**config.mk**
```make
export PLATFORM = asap7
export DESIGN_NAME = btn_conditioner_flat
export DESIGN_NICKNAME = d
export VERILOG_FILES = /design/src/rtl/btn_pkg.sv /design/src/rtl/btn_conditioner_if.sv /design/src/rtl/btn_chan.sv /design/src/rtl/btn_conditioner.sv /design/src/flat_wrapper.sv
export SDC_FILE = /design/constraint.sdc
export NUM_CORES = 1
export LEC_CHECK = 0
export BUFFER_PORTS_ARGS = -buffer_cell BUFx3_ASAP7_75t_R
export CORE_MARGIN = 1.2
export CORE_UTILIZATION = 55
export CORNER = TC
export CTS_CLUSTER_DIAMETER = 25
export DETAILED_ROUTE_END_ITERATION = 10
export PLACE_DENSITY = 0.76
export SETUP_SLACK_MARGIN = 40.0
export SYNTH_ARGS = -nofsm -noshare
export SYNTH_HDL_FRONTEND = slang
export SYNTH_SLANG_ARGS = --single-unit
```
**constraint.sdc**
```tcl
# times in ps, capacitances in fF
create_clock -name clk -period 380 [get_ports clk]
set_input_delay 19 -clock clk [delete_from_list [all_inputs] [get_ports clk]]
set_output_delay 19 -clock clk [all_outputs]
set_load 10 [all_outputs]
```
**src/rtl/btn_pkg.sv**
```systemverilog
// Shared types and default constants for the push-button conditioner.
package btn_pkg;

    typedef enum logic [1:0] {
        RELEASED   = 2'd0,
        DB_PRESS   = 2'd1,
        PRESSED    = 2'd2,
        DB_RELEASE = 2'd3
    } chan_state_e;

    localparam int DEF_N_CH          = 2;
    localparam int DEF_SYNC_STAGES   = 2;
    localparam int DEF_DB_CYCLES     = 1_000_000;
    localparam int DEF_HOLD_CYCLES   = 50_000_000;
    localparam int DEF_REPEAT_CYCLES = 10_000_000;

endpackage

```
**src/rtl/btn_conditioner_if.sv**
```systemverilog
// Button bus: raw inputs and repeat enables in, conditioned events out.
interface btn_conditioner_if
    import btn_pkg::*;
#(
    parameter int N_CH = DEF_N_CH
);
    logic [N_CH-1:0] btn_in;
    logic [N_CH-1:0] repeat_en;
    logic [N_CH-1:0] btn_level;
    logic [N_CH-1:0] press_pulse;
    logic [N_CH-1:0] release_pulse;
    logic [N_CH-1:0] hold_level;
    logic [N_CH-1:0] repeat_pulse;
    logic            any_press;

    modport master (
        output btn_in, repeat_en,
        input  btn_level, press_pulse, release_pulse, hold_level, repeat_pulse, any_press
    );

    modport slave (
        input  btn_in, repeat_en,
        output btn_level, press_pulse, release_pulse, hold_level, repeat_pulse, any_press
    );
endinterface

```
**src/rtl/btn_chan.sv**
```systemverilog
// One button channel: synchroniser, debounce FSM, hold and auto-repeat counters.
module btn_chan
    import btn_pkg::*;
#(
    parameter int SYNC_STAGES   = DEF_SYNC_STAGES,
    parameter int DB_CYCLES     = DEF_DB_CYCLES,
    parameter int HOLD_CYCLES   = DEF_HOLD_CYCLES,
    parameter int REPEAT_CYCLES = DEF_REPEAT_CYCLES
) (
    input  logic clk,
    input  logic rst_n,
    input  logic btn_i,
    input  logic repeat_en_i,
    output logic level_o,
    output logic press_o,
    output logic release_o,
    output logic hold_o,
    output logic repeat_o,
    output logic press_d_o
);
    localparam int DB_W   = $clog2(DB_CYCLES + 1);
    localparam int HOLD_W = $clog2(HOLD_CYCLES + 1);
    localparam int REP_W  = $clog2(REPEAT_CYCLES + 1);

    localparam logic [DB_W-1:0]   DB_LAST   = DB_W'(DB_CYCLES - 1);
    localparam logic [HOLD_W-1:0] HOLD_LAST = HOLD_W'(HOLD_CYCLES - 1);
    localparam logic [HOLD_W-1:0] HOLD_SAT  = HOLD_W'(HOLD_CYCLES);
    localparam logic [REP_W-1:0]  REP_LAST  = REP_W'(REPEAT_CYCLES - 1);

    logic [SYNC_STAGES-1:0] sync_q;
    logic                   s;
    chan_state_e            state_q, state_d;
    logic [DB_W-1:0]        db_cnt_q, db_cnt_d;
    logic [HOLD_W-1:0]      hold_cnt_q, hold_cnt_d;
    logic [REP_W-1:0]       rep_cnt_q, rep_cnt_d;
    logic                   level_q, level_d;
    logic                   hold_q, hold_d;
    logic                   press_q, press_d;
    logic                   release_q, release_d;
    logic                   repeat_q, repeat_d;
    logic                   run_hold;

    assign s = sync_q[SYNC_STAGES-1];

    // Register the synchroniser chain, FSM state, counters and all outputs.
    always_ff @(posedge clk or negedge rst_n) begin
        if (!rst_n) begin
            sync_q     <= '0;
            state_q    <= RELEASED;
            db_cnt_q   <= '0;
            hold_cnt_q <= '0;
            rep_cnt_q  <= '0;
            level_q    <= 1'b0;
            hold_q     <= 1'b0;
            press_q    <= 1'b0;
            release_q  <= 1'b0;
            repeat_q   <= 1'b0;
        end else begin
            sync_q     <= {sync_q[SYNC_STAGES-2:0], btn_i};
            state_q    <= state_d;
            db_cnt_q   <= db_cnt_d;
            hold_cnt_q <= hold_cnt_d;
            rep_cnt_q  <= rep_cnt_d;
            level_q    <= level_d;
            hold_q     <= hold_d;
            press_q    <= press_d;
            release_q  <= release_d;
            repeat_q   <= repeat_d;
        end
    end

    // Debounce transitions plus hold/repeat timing; the release-accept cycle
    // skips hold processing so release never coincides with a repeat.
    always_comb begin
        state_d    = state_q;
        db_cnt_d   = db_cnt_q;
        hold_cnt_d = hold_cnt_q;
        rep_cnt_d  = rep_cnt_q;
        level_d    = level_q;
        hold_d     = hold_q;
        press_d    = 1'b0;
        release_d  = 1'b0;
        repeat_d   = 1'b0;
        run_hold   = 1'b0;

        case (state_q)
            RELEASED: begin
                if (s) begin
                    state_d  = DB_PRESS;
                    db_cnt_d = '0;
                end
            end
            DB_PRESS: begin
                if (!s) begin
                    state_d = RELEASED;
                end else if (db_cnt_q == DB_LAST) begin
                    state_d    = PRESSED;
                    level_d    = 1'b1;
                    press_d    = 1'b1;
                    hold_cnt_d = '0;
                    rep_cnt_d  = '0;
                end else begin
                    db_cnt_d = db_cnt_q + 1'b1;
                end
            end
            PRESSED: begin
                run_hold = 1'b1;
                if (!s) begin
                    state_d  = DB_RELEASE;
                    db_cnt_d = '0;
                end
            end
            DB_RELEASE: begin
                if (s) begin
                    state_d  = PRESSED;
                    run_hold = 1'b1;
                end else if (db_cnt_q == DB_LAST) begin
                    state_d   = RELEASED;
                    level_d   = 1'b0;
                    hold_d    = 1'b0;
                    release_d = 1'b1;
                end else begin
                    db_cnt_d = db_cnt_q + 1'b1;
                    run_hold = 1'b1;
                end
            end
            default: state_d = RELEASED;
        endcase

        if (run_hold) begin
            if (hold_cnt_q != HOLD_SAT) begin
                hold_cnt_d = hold_cnt_q + 1'b1;
            end
            if (hold_cnt_q == HOLD_LAST) begin
                hold_d    = 1'b1;
                rep_cnt_d = '0;
                repeat_d  = repeat_en_i;
            end else if (hold_q) begin
                if (rep_cnt_q == REP_LAST) begin
                    rep_cnt_d = '0;
                    repeat_d  = repeat_en_i;
                end else begin
                    rep_cnt_d = rep_cnt_q + 1'b1;
                end
            end
        end
    end

    assign level_o   = level_q;
    assign press_o   = press_q;
    assign release_o = release_q;
    assign hold_o    = hold_q;
    assign repeat_o  = repeat_q;
    assign press_d_o = press_d;

endmodule

```
**src/rtl/btn_conditioner.sv**
```systemverilog
// N-channel push-button conditioner: one btn_chan per channel plus any_press.
module btn_conditioner
    import btn_pkg::*;
#(
    parameter int N_CH          = DEF_N_CH,
    parameter int SYNC_STAGES   = DEF_SYNC_STAGES,
    parameter int DB_CYCLES     = DEF_DB_CYCLES,
    parameter int HOLD_CYCLES   = DEF_HOLD_CYCLES,
    parameter int REPEAT_CYCLES = DEF_REPEAT_CYCLES
) (
    input  logic                     clk,
    input  logic                     rst_n,
    btn_conditioner_if.slave         bus
);
    logic [N_CH-1:0] press_nxt;
    logic            any_press_q;

    for (genvar i = 0; i < N_CH; i++) begin : g_chan
        btn_chan #(
            .SYNC_STAGES  (SYNC_STAGES),
            .DB_CYCLES    (DB_CYCLES),
            .HOLD_CYCLES  (HOLD_CYCLES),
            .REPEAT_CYCLES(REPEAT_CYCLES)
        ) u_chan (
            .clk        (clk),
            .rst_n      (rst_n),
            .btn_i      (bus.btn_in[i]),
            .repeat_en_i(bus.repeat_en[i]),
            .level_o    (bus.btn_level[i]),
            .press_o    (bus.press_pulse[i]),
            .release_o  (bus.release_pulse[i]),
            .hold_o     (bus.hold_level[i]),
            .repeat_o   (bus.repeat_pulse[i]),
            .press_d_o  (press_nxt[i])
        );
    end

    // Register the OR of next-cycle press pulses so it aligns with press_pulse.
    always_ff @(posedge clk or negedge rst_n) begin
        if (!rst_n) begin
            any_press_q <= 1'b0;
        end else begin
            any_press_q <= |press_nxt;
        end
    end

    assign bus.any_press = any_press_q;

endmodule

```
**src/flat_wrapper.sv**
```systemverilog
// flat-port wrapper written by rule: the top's interface ports become plain ports
module btn_conditioner_flat import btn_pkg::*;
#(
    parameter int N_CH          = DEF_N_CH,
    parameter int SYNC_STAGES   = DEF_SYNC_STAGES,
    parameter int DB_CYCLES     = DEF_DB_CYCLES,
    parameter int HOLD_CYCLES   = DEF_HOLD_CYCLES,
    parameter int REPEAT_CYCLES = DEF_REPEAT_CYCLES
)
  (clk, rst_n, bus_btn_in, bus_repeat_en, bus_btn_level, bus_press_pulse, bus_release_pulse, bus_hold_level, bus_repeat_pulse, bus_any_press);
  btn_conditioner_if #(.N_CH(N_CH)) bus_i ();
  input  logic clk;
  input  logic rst_n;
  input wire logic [$bits(bus_i.btn_in)-1:0] bus_btn_in;
  input wire logic [$bits(bus_i.repeat_en)-1:0] bus_repeat_en;
  output wire logic [$bits(bus_i.btn_level)-1:0] bus_btn_level;
  output wire logic [$bits(bus_i.press_pulse)-1:0] bus_press_pulse;
  output wire logic [$bits(bus_i.release_pulse)-1:0] bus_release_pulse;
  output wire logic [$bits(bus_i.hold_level)-1:0] bus_hold_level;
  output wire logic [$bits(bus_i.repeat_pulse)-1:0] bus_repeat_pulse;
  output wire logic [$bits(bus_i.any_press)-1:0] bus_any_press;
  assign bus_i.btn_in = bus_btn_in;
  assign bus_i.repeat_en = bus_repeat_en;
  assign bus_btn_level = bus_i.btn_level;
  assign bus_press_pulse = bus_i.press_pulse;
  assign bus_release_pulse = bus_i.release_pulse;
  assign bus_hold_level = bus_i.hold_level;
  assign bus_repeat_pulse = bus_i.repeat_pulse;
  assign bus_any_press = bus_i.any_press;
  btn_conditioner #(.N_CH(N_CH), .SYNC_STAGES(SYNC_STAGES), .DB_CYCLES(DB_CYCLES), .HOLD_CYCLES(HOLD_CYCLES), .REPEAT_CYCLES(REPEAT_CYCLES)) u_core (.clk(clk), .rst_n(rst_n), .bus(bus_i));
endmodule
```
; ---- Word-level counts from Yosys, hierarchy flattened
; Cells that the tools add are included.
[word_totals]
ff_bits = 159
in_bits = 6
output_inout_bits = 11
wordCells = 162
[op_classes]
n_addsub = 6
n_eq_ne = 30
mux = 94
reduce_logical = 11
[op_table]
columns = operator, n
row1 = $mux W24, 14
row2 = $mux W26, 10
row3 = $mux W20, 10
row4 = $pmux W20 S4, 2
row5 = $add A26 B1 Y26 const B, 2
row6 = $eq A26 B26 Y1 const B, 2
row7 = $ne A26 B26 Y1 const B, 2
row8 = $add A24 B1 Y24 const B, 2
row9 = $eq A24 B24 Y1 const B, 2
row10 = $add A20 B1 Y20 const B, 2
row11 = $eq A20 B20 Y1 const B, 2
row12 = $mux W1, 40
row13 = $mux W2, 12
row14 = $ne A2 B2 Y1 const B, 12
row15 = $pmux W2 S4, 2
row16 = $reduce_and A4 Y1, 4
row17 = $ne A3 B3 Y1 const B, 4
row18 = $reduce_and A5 Y1, 2
row19 = $eq A2 B2 Y1 const B, 4
row20 = $pmux W1 S2, 4
row21 = $eq A2 B1 Y1 const B, 2
row22 = $logic_not A2 Y1, 2
row23 = $reduce_bool A2 Y1, 2
row24 = $reduce_or A2 Y1, 1

; ---- Longest topological paths before layout
; Gate-level depths: netlist of the first run.
[depth]
word_depth = 7
ltp_mapped = 9

; ---- Hierarchy
; From an unflattened synthesis of the first run, not the netlist that was laid out.
[unflattened]
hier_cells = 1014
area_unflattened_um2 = 139.268
[by_module_without_submodules]
columns = module, instances, cells_per_inst, area_per_inst_um2
row1 = btn_chan (u_core.g_chan[1].u_chan), 1, 523, 71.194
row2 = btn_chan (u_core.g_chan[0].u_chan), 1, 487, 67.432
row3 = btn_conditioner, 1, 4, 0.642

; ---- Worst setup path after synthesis of the first run
; OpenSTA, ideal clock, no wires.
[synth_timing]
path_type = reg-to-reg
start = register u_core.g_chan[0].u_chan.rep_cnt_q[7]
end = register u_core.g_chan[0].u_chan.rep_cnt_q[21]
setup_time_ps = 19.7
arrival_ps = 362.6
slack_ps = -2.3
path_stages_with_launch = 8
n_path_buf = 0
synth_period_minus_slack_ps = 382.3
cell_sequence = DFFASRHQNx1 > OR5x1 > OR4x1 > OR4x1 > OR3x2 > OR3x1 > XOR2x2 > AND3x2
[synth_between]
elab_chain_cells = 5
word_cells_on_any_way = 6
cone_classes = add/sub: 1 / eq/ne: 1 / mux: 4
[synth_lines]
columns = element, line
row1 = start: declaration, btn_chan.sv:35  ; logic [REP_W-1:0] rep_cnt_q, rep_cnt_d;
row2 = start signal: assignment, btn_chan.sv:63  ; rep_cnt_q <= rep_cnt_d;
row3 = $add A24 B1 Y24 or $eq A24 B24 Y1 (tied branches), "btn_chan.sv:143, btn_chan.sv:139"
row4 = $mux W24 *, btn_chan.sv:139  ; if (rep_cnt_q == REP_LAST) begin
row5 = $mux W24 *, btn_chan.sv:138  ; end else if (hold_q) begin
row6 = $mux W24 *, btn_chan.sv:134  ; if (hold_cnt_q == HOLD_LAST) begin
row7 = $mux W24 *, btn_chan.sv:130  ; if (run_hold) begin
row8 = via u_core.g_chan[0].u_chan.rep_cnt_d[21], btn_chan.sv:35
; The timed path passes the listed nets; every way through them passes the cells marked *.
; A chain may end at the register's enable or synchronous reset.

; ---- Final worst setup path of the first run
[layout_timing]
start = register u_core.g_chan[0].u_chan.db_cnt_q[8]
end = register u_core.g_chan[0].u_chan.db_cnt_q[16]
[layout_between]
elab_chain_cells = 4
word_cells_on_any_way = 6
cone_classes = add/sub: 1 / eq/ne: 1 / mux: 4
[layout_lines]
columns = element, line
row1 = start: declaration, btn_chan.sv:33  ; logic [DB_W-1:0] db_cnt_q, db_cnt_d;
row2 = start signal: assignment, btn_chan.sv:61  ; db_cnt_q <= db_cnt_d;
row3 = $add A20 B1 Y20 or $eq A20 B20 Y1 (tied branches), --
row4 = $mux W20 *, "btn_chan.sv:96, btn_chan.sv:117"
row5 = $mux W20 (on tied branches), "btn_chan.sv:114, btn_chan.sv:94"
row6 = $pmux W20 S4 *, btn_chan.sv:86  ; case (state_q)
; Every way passes the cells marked *; elsewhere a longest branch is shown, timed or not. The select of a mux whose other input is x is not followed.

==> results of run 1 <==
routing by layer:
layer	up-vias	global-route usage (%)	wire length (um)
M7	-	0	0
M6	0	0	0
M5	0	1.73	36
M4	49	1.82	262
M3	727	22.8	1620
M2	6137	22.7	998
M1	4158	-	-
state kept, by name, summed over array words and instances (netlist names):
signal,cells
u_core.g_chan.u_chan.rep_cnt_q,48
u_core.g_chan.u_chan.sync_q,4
u_core.g_chan.u_chan.level_o,2
u_core.bus.any_press,1
u_core.g_chan.u_chan.press_o,2
u_core.g_chan.u_chan.repeat_o,2
u_core.g_chan.u_chan.db_cnt_q,40
u_core.g_chan.u_chan.hold_cnt_q,52
u_core.g_chan.u_chan.release_o,2
u_core.g_chan.u_chan.hold_o,2
u_core.g_chan.u_chan.state_q,4
critical path: cells and delay by family, from the launching register on:
family           cells  cell delay, ps
AND/OR/NAND/NOR      6             222
flip-flops           1              72
XOR/XNOR             1              39
cells by family after synthesis:
group	Yosys count
xor+xnor	24
buf+inv	169
flops	159
simple gates	477
compound gates	198
other cells	1
Yosys cell counts (9+ instances only):
cell type,instances
XOR2x2,9
AO21x1,69
NAND2x1,53
AND4x1,18
OAI22x1,9
OR3x1,105
OR5x1,21
AND2x2,34
OA211x2,21
AND3x1,66
INVx1,127
XNOR2x2,14
AND5x1,15
DFFASRHQNx1,159
OR4x1,51
NOR2x1,58
BUFx2,27
OA21x2,41
OR2x2,36
OAI21x1,32
AOI21x1,11
worst max path at each step:
stage | to | slack (ps)
after global routing | u_core.g_chan[1].u_chan.rep_cnt_q[19] | 21
after floorplan | u_core.g_chan[0].u_chan.rep_cnt_q[21] | 2
after global placement | u_core.g_chan[1].u_chan.hold_cnt_q[10] | -5
after CTS | u_core.g_chan[1].u_chan.rep_cnt_q[4] | 28
after detailed placement | u_core.g_chan[1].u_chan.hold_cnt_q[10] | -10
final | u_core.g_chan[0].u_chan.db_cnt_q[16] | 27
cell type report:
cell class / instances / area [um^2]
tie cells: 159 / 6.95
well taps: 116 / 3.38
clock inverters: 11 / 1.76
inverters: 129 / 5.73
flip-flops and latches: 159 / 60.3
multi-input cells: 702 / 72.4
clock buffers: 21 / 4.05
repair buffers: 216 / 20.0
fillers: 1192 / 74.0
power by group through the flow:
stage / registers (mW) / logic, mW / clock network [mW]
after floorplan: 0.291 / 0.0255 / 0
after global placement: 0.290 / 0.0436 / 0
after detailed placement: 0.290 / 0.0439 / 0
after CTS: 0.282 / 0.0496 / 0.451
after global routing: 0.282 / 0.0560 / 0.464
final: 0.282 / 0.0525 / 0.448
timing repair:
action / 4_1_cts / 5_1_grt
gates resized for setup: 27 / 24
hold buffers: 21 / 2
cloned: 2 / 1
setup buffers: 51 / 50
hold endpoints to repair: 37 / 2
setup endpoints to repair: 83 / 82
pin swaps: 33 / 60
==> summary.txt, run 1 <==
Status
  • Status: completed

Power
  • Peak VDD IR: 0.00343 V
  • Switch Pwr: 249 uW
  • Total power: 782 uW
  • P_leak: 161 nW
  • Logic pwr share: 6.7%
  • Clock power frac: 57.3%
  • Net Sw Frac: 31.9%
  • Int Pwr: 533 uW
  • Power Density: 4480 nW/um^2
  • Part of the power in registers: 36.0%

Cells and area
  • Layout Utilization: 70.2%
  • Nets: 1390
  • Most frequent cells in the layout: BUFx3 (174), DFFASRHQNx1 (159), TIEHIx1 (159)
  • Layout area overhead: 25.2%
  • Final non-filler cell total: 1513
  • Share of cells above drive strength 1: 32.6%
  • Most common cell after layout, fill and taps aside: BUFx3
  • Final instance area: 175 um^2
  • Ant. Diodes: 0

Floorplanning
  • Die area: 336 um^2
  • Starting Density: 56.1%
  • Core ar.: 249 um^2
  • Die X-Extent: 18.3 um
  • Die Span Y: 18.3 um
  • Site row count: 58
  • IO Pins: 17

Placement
  • Pre-CTS WS: -10.4 ps
  • Area of placed instances: 155 um^2
  • PortBufs: 16
  • Post-DP HPWL: 1950 um
  • Placed Instances: 1354
  • Gpl congestion: 0.555

Yosys
  • Area contributors post-synth: DFFASRHQNx1 (43%), OR3x1 (6.6%), AO21x1 (4.3%)
  • Largest family of logic cells by synthesized area: simple AND/OR/NAND/NOR gates
  • Synth cell types: 41
  • Cell count after synthesis: 1028
  • XOR/XNOR share of the synthesized area: 2.77%
  • Post-Syn Area per Cell: 0.136 um^2
  • Register bit total from synthesis: 159
  • Yosys warns: 1
  • Mapped Area: 139 um^2
  • Adder-cell share of the synthesized area: 0%
  • Simple-gate portion of the synthesized area: 32.3%
  • Fraction of registers with async set/reset: 100%
  • Synth area leader: DFFASRHQNx1
  • Compound-Gate Fraction of Synth Area: 15.1%
  • Share of the synthesized area in the top cell type: 43.2%
  • Main synth FF type: DFFASRHQNx1
  • Seq/Total Area, Yosys: 43.2%

Worst setup path
  • R2r setup slk: 27 ps
  • CP most frequent cell: OR3x1
  • R2R depth: 7
  • Crit path launch type: flop
  • Reg2reg end: u_core.g_chan[0].u_chan.db_cnt_q[16]
  • CP required: 446 ps
  • Crit-path cells: OR3x1 -> OR4x1 -> OR3x1 -> OR3x1 -> OR3x1 -> XOR2x2 -> AND2x2
  • CP Capture Type: flop
  • Crit path from: u_core.g_chan[0].u_chan.db_cnt_q[8]
  • Reg2reg start: u_core.g_chan[0].u_chan.db_cnt_q[8]
  • Setup CP Type: reg2reg
  • Slowest-stage cell, CP: DFFASRHQNx1
  • Slowest stage delay, CP: 72 ps
  • Crit Path Max Fanout: 4
  • Critical Path AT: 419 ps

Clock network
  • CTS tree: done
  • CTS root buffer: BUFx4
  • CTS Sinks: 159
  • CTS buffer count: 17
  • Worst-Skew Late Latency: 86 ps
  • # H-tree levels: 4
  • Max Root-Sink Buffers: 2
  • Clock transition at path regs: 19 ps

Timing
  • Finish-stage setup viols: 0
  • Worst slew margin: 40.6%
  • Min cycle time layout: 353 ps
  • TNS Setup: 0 ps
  • Layout Skew: 6.57 ps
  • Hold_ws: 10.4 ps
  • Final Hold Viols: 0
  • RSZ-0062 raised after global routing: yes
  • Slew Viols, Final: 0
  • Actual slew at the worst max-slew pin: 190 ps
  • Tcrit/Tclk final: 93.0%
  • Fmax: 2.83 GHz
  • Final WS setup: 26.7 ps

Global route
  • Vias in the first global route: 9894
  • Global-route wire length before repair: 4650 um
  • Largest net degree at the start of global routing: 84
  • Remaining Overflow, GRT: 0
  • Total GRT Usage: 10.1%

Drt
  • Initial drt markers: 294
  • Vias per std cell: 7.32
  • Drt drc: 0
  • WL per Instance: 1.93 um
  • Via count: 11071
  • Initial DRT Pass Iterations: 4
  • Drt total wl: 2920 um
  • Routed Antenna Nets: 0

Job
  • Max Cap Viol: 0

Hold path
  • Worst hold path class: in2async
(Power assumes the default switching activity.)
==> inputs of run 2 (changes only) <==
--- a/config.mk
+++ b/config.mk
@@ -5,6 +5,7 @@
 export SDC_FILE = /design/constraint.sdc
 export NUM_CORES = 1
 export LEC_CHECK = 0
+export ABC_AREA = 1
 export BUFFER_PORTS_ARGS = -buffer_cell BUFx3_ASAP7_75t_R
 export CORE_MARGIN = 1.2
 export CORE_UTILIZATION = 55
@@ -13,6 +14,7 @@
 export DETAILED_ROUTE_END_ITERATION = 10
 export PLACE_DENSITY = 0.76
 export SETUP_SLACK_MARGIN = 40.0
+export SLEW_MARGIN = 20
 export SYNTH_ARGS = -nofsm -noshare
 export SYNTH_HDL_FRONTEND = slang
 export SYNTH_SLANG_ARGS = --single-unit
==> summary.txt, run 2 <==
Worst setup path
  • R2r setup slk: 47 ps (was 27 ps)
  • Reg2reg start: u_core.g_chan[1].u_chan.db_cnt_q[8] (was u_core.g_chan[0].u_chan.db_cnt_q[8])
  • CP required: 448 ps (was 446 ps)
  • Critical Path AT: 401 ps (was 419 ps)
  • Slowest stage delay, CP: 64 ps (was 72 ps)
  • Setup CP Type: reg2reg (unchanged)
  • CP most frequent cell: NOR2x2 (was OR3x1)
  • Slowest-stage cell, CP: DFFASRHQNx1 (unchanged)
  • Crit-path cells: INVx3 -> NOR2x2 -> NAND2x1 -> NOR2x2 -> INVx2 -> NOR3x2 -> AOI21x1 -> BUFx10 -> NAND2x2 -> OAI21x1 -> AND2x4 (was OR3x1 -> OR4x1 -> OR3x1 -> OR3x1 -> OR3x1 -> XOR2x2 -> AND2x2)
  • Crit Path Max Fanout: 21 (was 4)
  • Reg2reg end: u_core.g_chan[1].u_chan.repeat_o (was u_core.g_chan[0].u_chan.db_cnt_q[16])
  • R2R depth: 11 (was 7)
  • Crit path launch type: flop (unchanged)
  • CP Capture Type: flop (unchanged)

Yosys
  • Post-Syn Area per Cell: 0.125 um^2 (was 0.136 um^2)
  • Mapped Area: 182 um^2 (was 139 um^2)
  • Share of the synthesized area in the top cell type: 33.1% (was 43.2%)
  • Synth area leader: DFFASRHQNx1 (unchanged)
  • Seq/Total Area, Yosys: 33.1% (was 43.2%)
  • Fraction of registers with async set/reset: 100% (unchanged)
  • Synth cell types: 38 (was 41)
  • Main synth FF type: DFFASRHQNx1 (unchanged)
  • Cell count after synthesis: 1458 (was 1028)
  • Most frequent cell after synthesis: NOR2x1 (was DFFASRHQNx1)
  • Area contributors post-synth: DFFASRHQNx1 (33%), NOR2x1 (10%), NAND2x1 (8.8%) (was DFFASRHQNx1 (43%), OR3x1 (6.6%), AO21x1 (4.3%))
  • Synth top cells by count: NOR2x1 (213), NAND2x1 (183), INVx1 (171), DFFASRHQNx1 (159), OAI21x1 (104) (was DFFASRHQNx1 (159), INVx1 (127), OR3x1 (105), AO21x1 (69), AND3x1 (66))
  • Yosys warns: 1 (unchanged)
  • Register bit total from synthesis: 159 (unchanged)

Timing
  • Fmax: 3.01 GHz (was 2.83 GHz)
  • Worst slew margin: 65.2% (was 40.6%)
  • Layout Skew: 6.58 ps (was 6.57 ps)
  • Actual slew at the worst max-slew pin: 111 ps (was 190 ps)
  • RSZ-0062 raised after global routing: no (was yes)
  • TNS Setup: 0 ps (unchanged)
  • Min cycle time layout: 333 ps (was 353 ps)
  • Tcrit/Tclk final: 87.5% (was 93.0%)
  • Slew Viols, Final: 0 (unchanged)
  • Final Hold Viols: 0 (unchanged)
  • Finish-stage setup viols: 0 (unchanged)

Cells and area
  • Nets: 1704 (was 1390)
  • Layout Utilization: 63.5% (was 70.2%)
  • Most common cell after layout, fill and taps aside: NOR2x1 (was BUFx3)
  • Fill count: 1733 (was 1192)
  • Most frequent cells in the layout: NOR2x1 (210), NAND2x1 (178), INVx1 (168) (was BUFx3 (174), DFFASRHQNx1 (159), TIEHIx1 (159))
  • Ant. Diodes: 0 (unchanged)
  • Biggest regs: u_core.g_chan.u_chan.hold_cnt_q x52, u_core.g_chan.u_chan.rep_cnt_q x48, u_core.g_chan.u_chan.db_cnt_q x40 (unchanged)
  • Largest Register: u_core.g_chan.u_chan.hold_cnt_q (unchanged)
  • Layout area overhead: 12.8% (was 25.2%)
  • Share of cells above drive strength 1: 21.1% (was 32.6%)
  • Max reg flops: 52 (unchanged)

Floorplanning
  • Die area: 424 um^2 (was 336 um^2)
  • IO Pins: 17 (unchanged)
  • Die X-Extent: 20.6 um (was 18.3 um)
  • Core ar.: 323 um^2 (was 249 um^2)
  • Starting Density: 56.3% (was 56.1%)
  • Die Span Y: 20.6 um (was 18.3 um)
  • Site row count: 66 (was 58)

Global route
  • Global-route wire length before repair: 5800 um (was 4650 um)
  • Total GRT Usage: 10.2% (was 10.1%)
  • Largest net degree at the start of global routing: 53 (was 84)
  • Remaining Overflow, GRT: 0 (unchanged)
  • Vias in the first global route: 11949 (was 9894)

Placement
  • Post-DP HPWL: 2600 um (was 1950 um)
  • PortBufs: 16 (unchanged)
  • Gpl congestion: 0.568 (was 0.555)

Clock network
  • # H-tree levels: 4 (unchanged)
  • CTS Sinks: 159 (unchanged)
  • Clock transition at path regs: 16 ps (was 19 ps)
  • CTS buffer count: 17 (unchanged)
  • CTS root buffer: BUFx4 (unchanged)
  • Worst-Skew Late Latency: 88 ps (was 86 ps)
  • Max Root-Sink Buffers: 2 (unchanged)
  • CTS tree: done (unchanged)

Power
  • Switch Pwr: 267 uW (was 249 uW)
  • P_leak: 173 nW (was 161 nW)
  • Clock power frac: 53.4% (was 57.3%)
  • Logic pwr share: 9.4% (was 6.7%)
  • Peak VDD IR: 0.00247 V (was 0.00343 V)
  • Net Sw Frac: 33.7% (was 31.9%)
  • Power Density: 3860 nW/um^2 (was 4480 nW/um^2)
  • Int Pwr: 525 uW (was 533 uW)
  • Part of the power in registers: 37.2% (was 36.0%)

Drt
  • Drt total wl: 3570 um (was 2920 um)
  • Initial DRT Pass Iterations: 4 (unchanged)
  • Routed Antenna Nets: 0 (unchanged)
  • Vias per std cell: 7.15 (was 7.32)
  • Drt drc: 0 (unchanged)
  • Initial drt markers: 250 (was 294)
  • M3 WL: 1870 um (was 1620 um)
  • Routed wl M4: 321 um (was 262 um)
  • M2 Wirelength: 1340 um (was 998 um)
  • Via count: 13167 (was 11071)
  • WL per Instance: 1.94 um (was 1.93 um)

Hold path
  • Worst hold path class: in2async (unchanged)

Status
  • Status: completed (unchanged)

Job
  • Max Cap Viol: 0 (unchanged)
## run 2: routing by layer
| metal | part of all wire, % | vias up | global-route usage (%) |
|---|---|---|---|
| M1 | - | 5053 | - |
| M2 | 38 | 7393 | 24.5 |
| M3 | 52 | 679 | 21.5 |
| M4 | 9.0 | 42 | 1.88 |
| M5 | 1.0 | 0 | 1.41 |
| M6 | 0 | 0 | 0 |
| M7 | 0 | - | 0 |
## run 2: logic make-up (layout without fill, tap and decap cells)
kind of cell           Yosys count  count (layout)  synth area share, %
buffers and inverters          242             335                 7.24
XOR/XNOR                        37              37                 3.26
AO/OA/AOI/OAI                  293             293                 18.0
flip-flops                     159             159                 33.1
AND/OR/NAND/NOR                726             727                 38.4
other                            1             159               0.0240
## run 2: power by group through the flow
| stage | Clock (mW) | Sequential (mW) | Combinational (mW) |
|---|---|---|---|
| finish | 0.423 | 0.294 | 0.0746 |
| CTS | 0.426 | 0.295 | 0.0691 |
| global placement | 0 | 0.302 | 0.0636 |
| detailed placement | 0 | 0.302 | 0.0644 |
| global route | 0.442 | 0.294 | 0.0793 |
| floorplan | 0 | 0.302 | 0.0479 |
## run 2: how the worst max path moves through the flow
stage	start	slack, ps	to
CTS	u_core.g_chan[0].u_chan.db_cnt_q[2]	33	u_core.g_chan[0].u_chan.rep_cnt_q[3]
global route	u_core.g_chan[0].u_chan.db_cnt_q[1]	38	u_core.g_chan[0].u_chan.hold_cnt_q[8]
global placement	u_core.g_chan[0].u_chan.db_cnt_q[9]	24	u_core.g_chan[0].u_chan.rep_cnt_q[4]
detailed placement	u_core.g_chan[0].u_chan.db_cnt_q[9]	19	u_core.g_chan[0].u_chan.rep_cnt_q[3]
finish	u_core.g_chan[1].u_chan.db_cnt_q[8]	47	u_core.g_chan[1].u_chan.repeat_o
floorplan	u_core.g_chan[1].u_chan.db_cnt_q[6]	47	u_core.g_chan[1].u_chan.repeat_o
## run 2: worst max-delay path, delay by kind of cell (launching register included)
family                 cells  cell delay [ps]
buffers and inverters      3               70
AND/OR/NAND/NOR            6              119
AO/OA/AOI/OAI              2               43
flip-flops                 1               64
## run 2: timing repair
| item | CTS | global route |
|---|---|---|
| resized for setup | 4 | 23 |
| pin swaps | 2 | 10 |
| setup buffers | 12 | 34 |
| endpoints found under the setup margin | 47 | 90 |
| hold buffers | 22 | 0 |
| hold endpoints to repair | 56 | 0 |
| gates cloned | 0 | 2 |
## run 2: metrics by stage
step | instance area (um^2) | hold WS [ps] | power, mW | setup WS [ps] | cells
floorplan | 189 | -2.16 | 0.350 | 47.3 | 1616
global placement | 193 | 23.1 | 0.366 | 24.1 | 1739
detailed placement | 193 | 23.1 | 0.367 | 18.9 | 1739
CTS | 201 | 0.577 | 0.790 | 33.3 | 1804
global route | 205 | 2.10 | 0.816 | 37.8 | 1842
finish | 205 | 2.77 | 0.792 | 47.3 | 1842
## run 2: area by class of cell
cell class / count / area [um^2] / share of cell area [%]
Clock buffer: 20 / 3.72 / 1.81
Clock inverter: 11 / 1.22 / 0.596
Inverter: 178 / 7.96 / 3.88
Multi-Input combinational cell: 1057 / 109 / 53.2
Sequential cell: 159 / 60.3 / 29.3
Tap cell: 132 / 3.85 / 1.87
Tie cell: 159 / 6.95 / 3.39
Timing Repair Buffer: 126 / 12.2 / 5.96
==> inputs of run 3 (changes only) <==
--- a/config.mk
+++ b/config.mk
@@ -5,11 +5,12 @@
 export SDC_FILE = /design/constraint.sdc
 export NUM_CORES = 1
 export LEC_CHECK = 0
-export ABC_AREA = 1
 export BUFFER_PORTS_ARGS = -buffer_cell BUFx3_ASAP7_75t_R
+export CORE_ASPECT_RATIO = 0.6
 export CORE_MARGIN = 1.2
 export CORE_UTILIZATION = 55
 export CORNER = TC
+export CTS_BUF_LIST = BUFx8_ASAP7_75t_R
 export CTS_CLUSTER_DIAMETER = 25
 export DETAILED_ROUTE_END_ITERATION = 10
 export PLACE_DENSITY = 0.76
==> summary.txt, run 3 (synthesis results as in run 1) <==
Floorplanning
  • Core ar.: 249 um^2 (was 323 um^2)
  • Die area: 338 um^2 (was 424 um^2)
  • IO Pins: 17 (unchanged)
  • Site row count: 45 (was 66)
  • Starting Density: 56.1% (was 56.3%)
  • Die X-Extent: 23.0 um (was 20.6 um)
  • Die Span Y: 14.7 um (was 20.6 um)

Drt
  • Routed Antenna Nets: 0 (unchanged)
  • Drt drc: 0 (unchanged)
  • Drt total wl: 3090 um (was 3570 um)
  • Via count: 11261 (was 13167)
  • Vias per std cell: 7.64 (was 7.15)
  • Initial drt markers: 432 (was 250)
  • WL per Instance: 2.10 um (was 1.94 um)
  • Initial DRT Pass Iterations: 4 (unchanged)

Timing
  • TNS Setup: 0 ps (unchanged)
  • Worst slew margin: 30.4% (was 65.2%)
  • Min cycle time layout: 359 ps (was 333 ps)
  • Finish-stage setup viols: 0 (unchanged)
  • Layout Skew: 5.24 ps (was 6.58 ps)
  • Tcrit/Tclk final: 94.5% (was 87.5%)
  • Fmax: 2.79 GHz (was 3.01 GHz)
  • Slew Viols, Final: 0 (unchanged)
  • Final Hold Viols: 0 (unchanged)
  • RSZ-0062 raised after global routing: yes (was no)
  • Actual slew at the worst max-slew pin: 223 ps (was 111 ps)

Global route
  • Largest net degree at the start of global routing: 60 (was 53)
  • Global-route wire length before repair: 4740 um (was 5800 um)
  • Vias in the first global route: 9399 (was 11949)
  • Remaining Overflow, GRT: 0 (unchanged)
  • Total GRT Usage: 10.8% (was 10.2%)

Placement
  • Post-DP HPWL: 2140 um (was 2600 um)
  • PortBufs: 16 (unchanged)
  • Gpl congestion: 0.596 (was 0.568)

Worst setup path
  • Crit-path cells: OR3x1 -> OR4x1 -> OR5x1 -> BUFx6f -> AND2x4 -> AND4x2 -> OR3x1 -> NOR2x1 (was INVx3 -> NOR2x2 -> NAND2x1 -> NOR2x2 -> INVx2 -> NOR3x2 -> AOI21x1 -> BUFx10 -> NAND2x2 -> OAI21x1 -> AND2x4)
  • Setup CP Type: reg2reg (unchanged)
  • Reg2reg end: u_core.g_chan[1].u_chan.rep_cnt_q[12] (was u_core.g_chan[1].u_chan.repeat_o)
  • R2R depth: 8 (was 11)
  • Slowest-stage cell, CP: DFFASRHQNx1 (unchanged)
  • Slowest stage delay, CP: 61 ps (was 64 ps)
  • Reg2reg start: u_core.g_chan[1].u_chan.db_cnt_q[3] (was u_core.g_chan[1].u_chan.db_cnt_q[8])
  • CP required: 426 ps (was 448 ps)
  • R2r setup slk: 21 ps (was 47 ps)
  • CP most frequent cell: OR3x1 (was NOR2x2)
  • Crit path from: u_core.g_chan[1].u_chan.db_cnt_q[3] (was u_core.g_chan[1].u_chan.db_cnt_q[8])
  • Crit path launch type: flop (unchanged)
  • CP top delay family: simple AND/OR/NAND/NOR gates (unchanged)
  • Crit Path Max Fanout: 4 (was 21)
  • Critical Path AT: 405 ps (was 401 ps)
  • CP Capture Type: flop (unchanged)
  • CP bufs+invs: 1 (was 3)

Clock network
  • CTS Sinks: 159 (unchanged)
  • CTS buffer count: 17 (unchanged)
  • # H-tree levels: 4 (unchanged)
  • CTS root buffer: BUFx8 (was BUFx4)
  • Max Root-Sink Buffers: 2 (unchanged)
  • Clock transition at path regs: 17 ps (was 16 ps)
  • Worst-Skew Late Latency: 66 ps (was 88 ps)
  • CTS tree: done (unchanged)

Power
  • Peak VDD IR: 0.00383 V (was 0.00247 V)
  • Total power: 702 uW (was 792 uW)
  • P_leak: 158 nW (was 173 nW)
  • Power Density: 4100 nW/um^2 (was 3860 nW/um^2)

Hold path
  • Worst hold path class: in2async (unchanged)

Job
  • Max Cap Viol: 0 (unchanged)

Cells and area
  • Most common cell after layout, fill and taps aside: BUFx3 (was NOR2x1)
  • Largest Register: u_core.g_chan.u_chan.hold_cnt_q (unchanged)
  • Biggest regs: u_core.g_chan.u_chan.hold_cnt_q x52, u_core.g_chan.u_chan.rep_cnt_q x48, u_core.g_chan.u_chan.db_cnt_q x40 (unchanged)
  • Most frequent cells in the layout: BUFx3 (166), DFFASRHQNx1 (159), TIEHIx1 (159) (was NOR2x1 (210), NAND2x1 (178), INVx1 (168))
  • Layout area overhead: 22.9% (was 12.8%)
  • Nets: 1380 (was 1704)
  • Share of cells above drive strength 1: 31.2% (was 21.1%)
  • Ant. Diodes: 0 (unchanged)
  • Max reg flops: 52 (unchanged)

Status
  • Status: completed (unchanged)
## run 3: tightest hold or removal path, delay by kind of cell
family   cells  cell delay, ps
buf+inv      3              78
## run 3: routing by layer
layer  wire (um)  up-vias  GRT usage (%)
M7             0        -              0
M6             0        0              0
M5            31        2           1.62
M4           535       42           4.37
M3          1310      948           17.7
M2          1210     6132           29.9
M1             -     4137              -
## run 3: stage by stage
stage / hold slack, ps / utilization [%] / area (um^2) / instances / setup WS [ps]
after global placement: 23.0 / 62.8 / 156 / 1347 / 9.53
after floorplan: -2.16 / - / 147 / 1186 / 1.75
after CTS: 0.199 / 66.8 / 166 / 1430 / 23.6
after detailed placement: 23.1 / 62.8 / 156 / 1347 / 4.80
final: 3.89 / 68.9 / 171 / 1473 / 21.0
after global routing: 1.09 / 68.9 / 171 / 1473 / 13.4
## run 3: cell type report
type                            instances  area (um^2)
Clock inverter                          7        0.496
Inverter                              129         5.74
Timing Repair Buffer                  206         19.3
Tap cell                               90         2.62
Tie cell                              159         6.95
Multi-Input combinational cell        702         72.3
Sequential cell                       159         60.3
Clock buffer                           21         3.67
Fill cell                            1295         77.3
## run 3: worst max path at each step
stage	to	cells after the start
after floorplan	u_core.g_chan[0].u_chan.rep_cnt_q[21]	7
after global placement	u_core.g_chan[1].u_chan.rep_cnt_q[20]	8
after detailed placement	u_core.g_chan[1].u_chan.rep_cnt_q[12]	8
after CTS	u_core.g_chan[1].u_chan.rep_cnt_q[12]	8
after global routing	u_core.g_chan[1].u_chan.rep_cnt_q[12]	8
final	u_core.g_chan[1].u_chan.rep_cnt_q[12]	8
## run 3: power breakdown
part | switching [mW] | total, mW | internal, mW
logic | 0.0357 | 0.0520 | 0.0162
clock network | 0.176 | 0.368 | 0.193
registers | 0.00273 | 0.282 | 0.279
total | 0.214 | 0.702 | 0.488
## run 3: timing repair
action                                 CTS  global route
setup buffers                           40            38
pin swaps                               43            51
endpoints found under the hold margin   48             1
gates cloned                             2             4
setup endpoints to repair               81            89
resized for setup                       19            30
hold buffers                            13             1
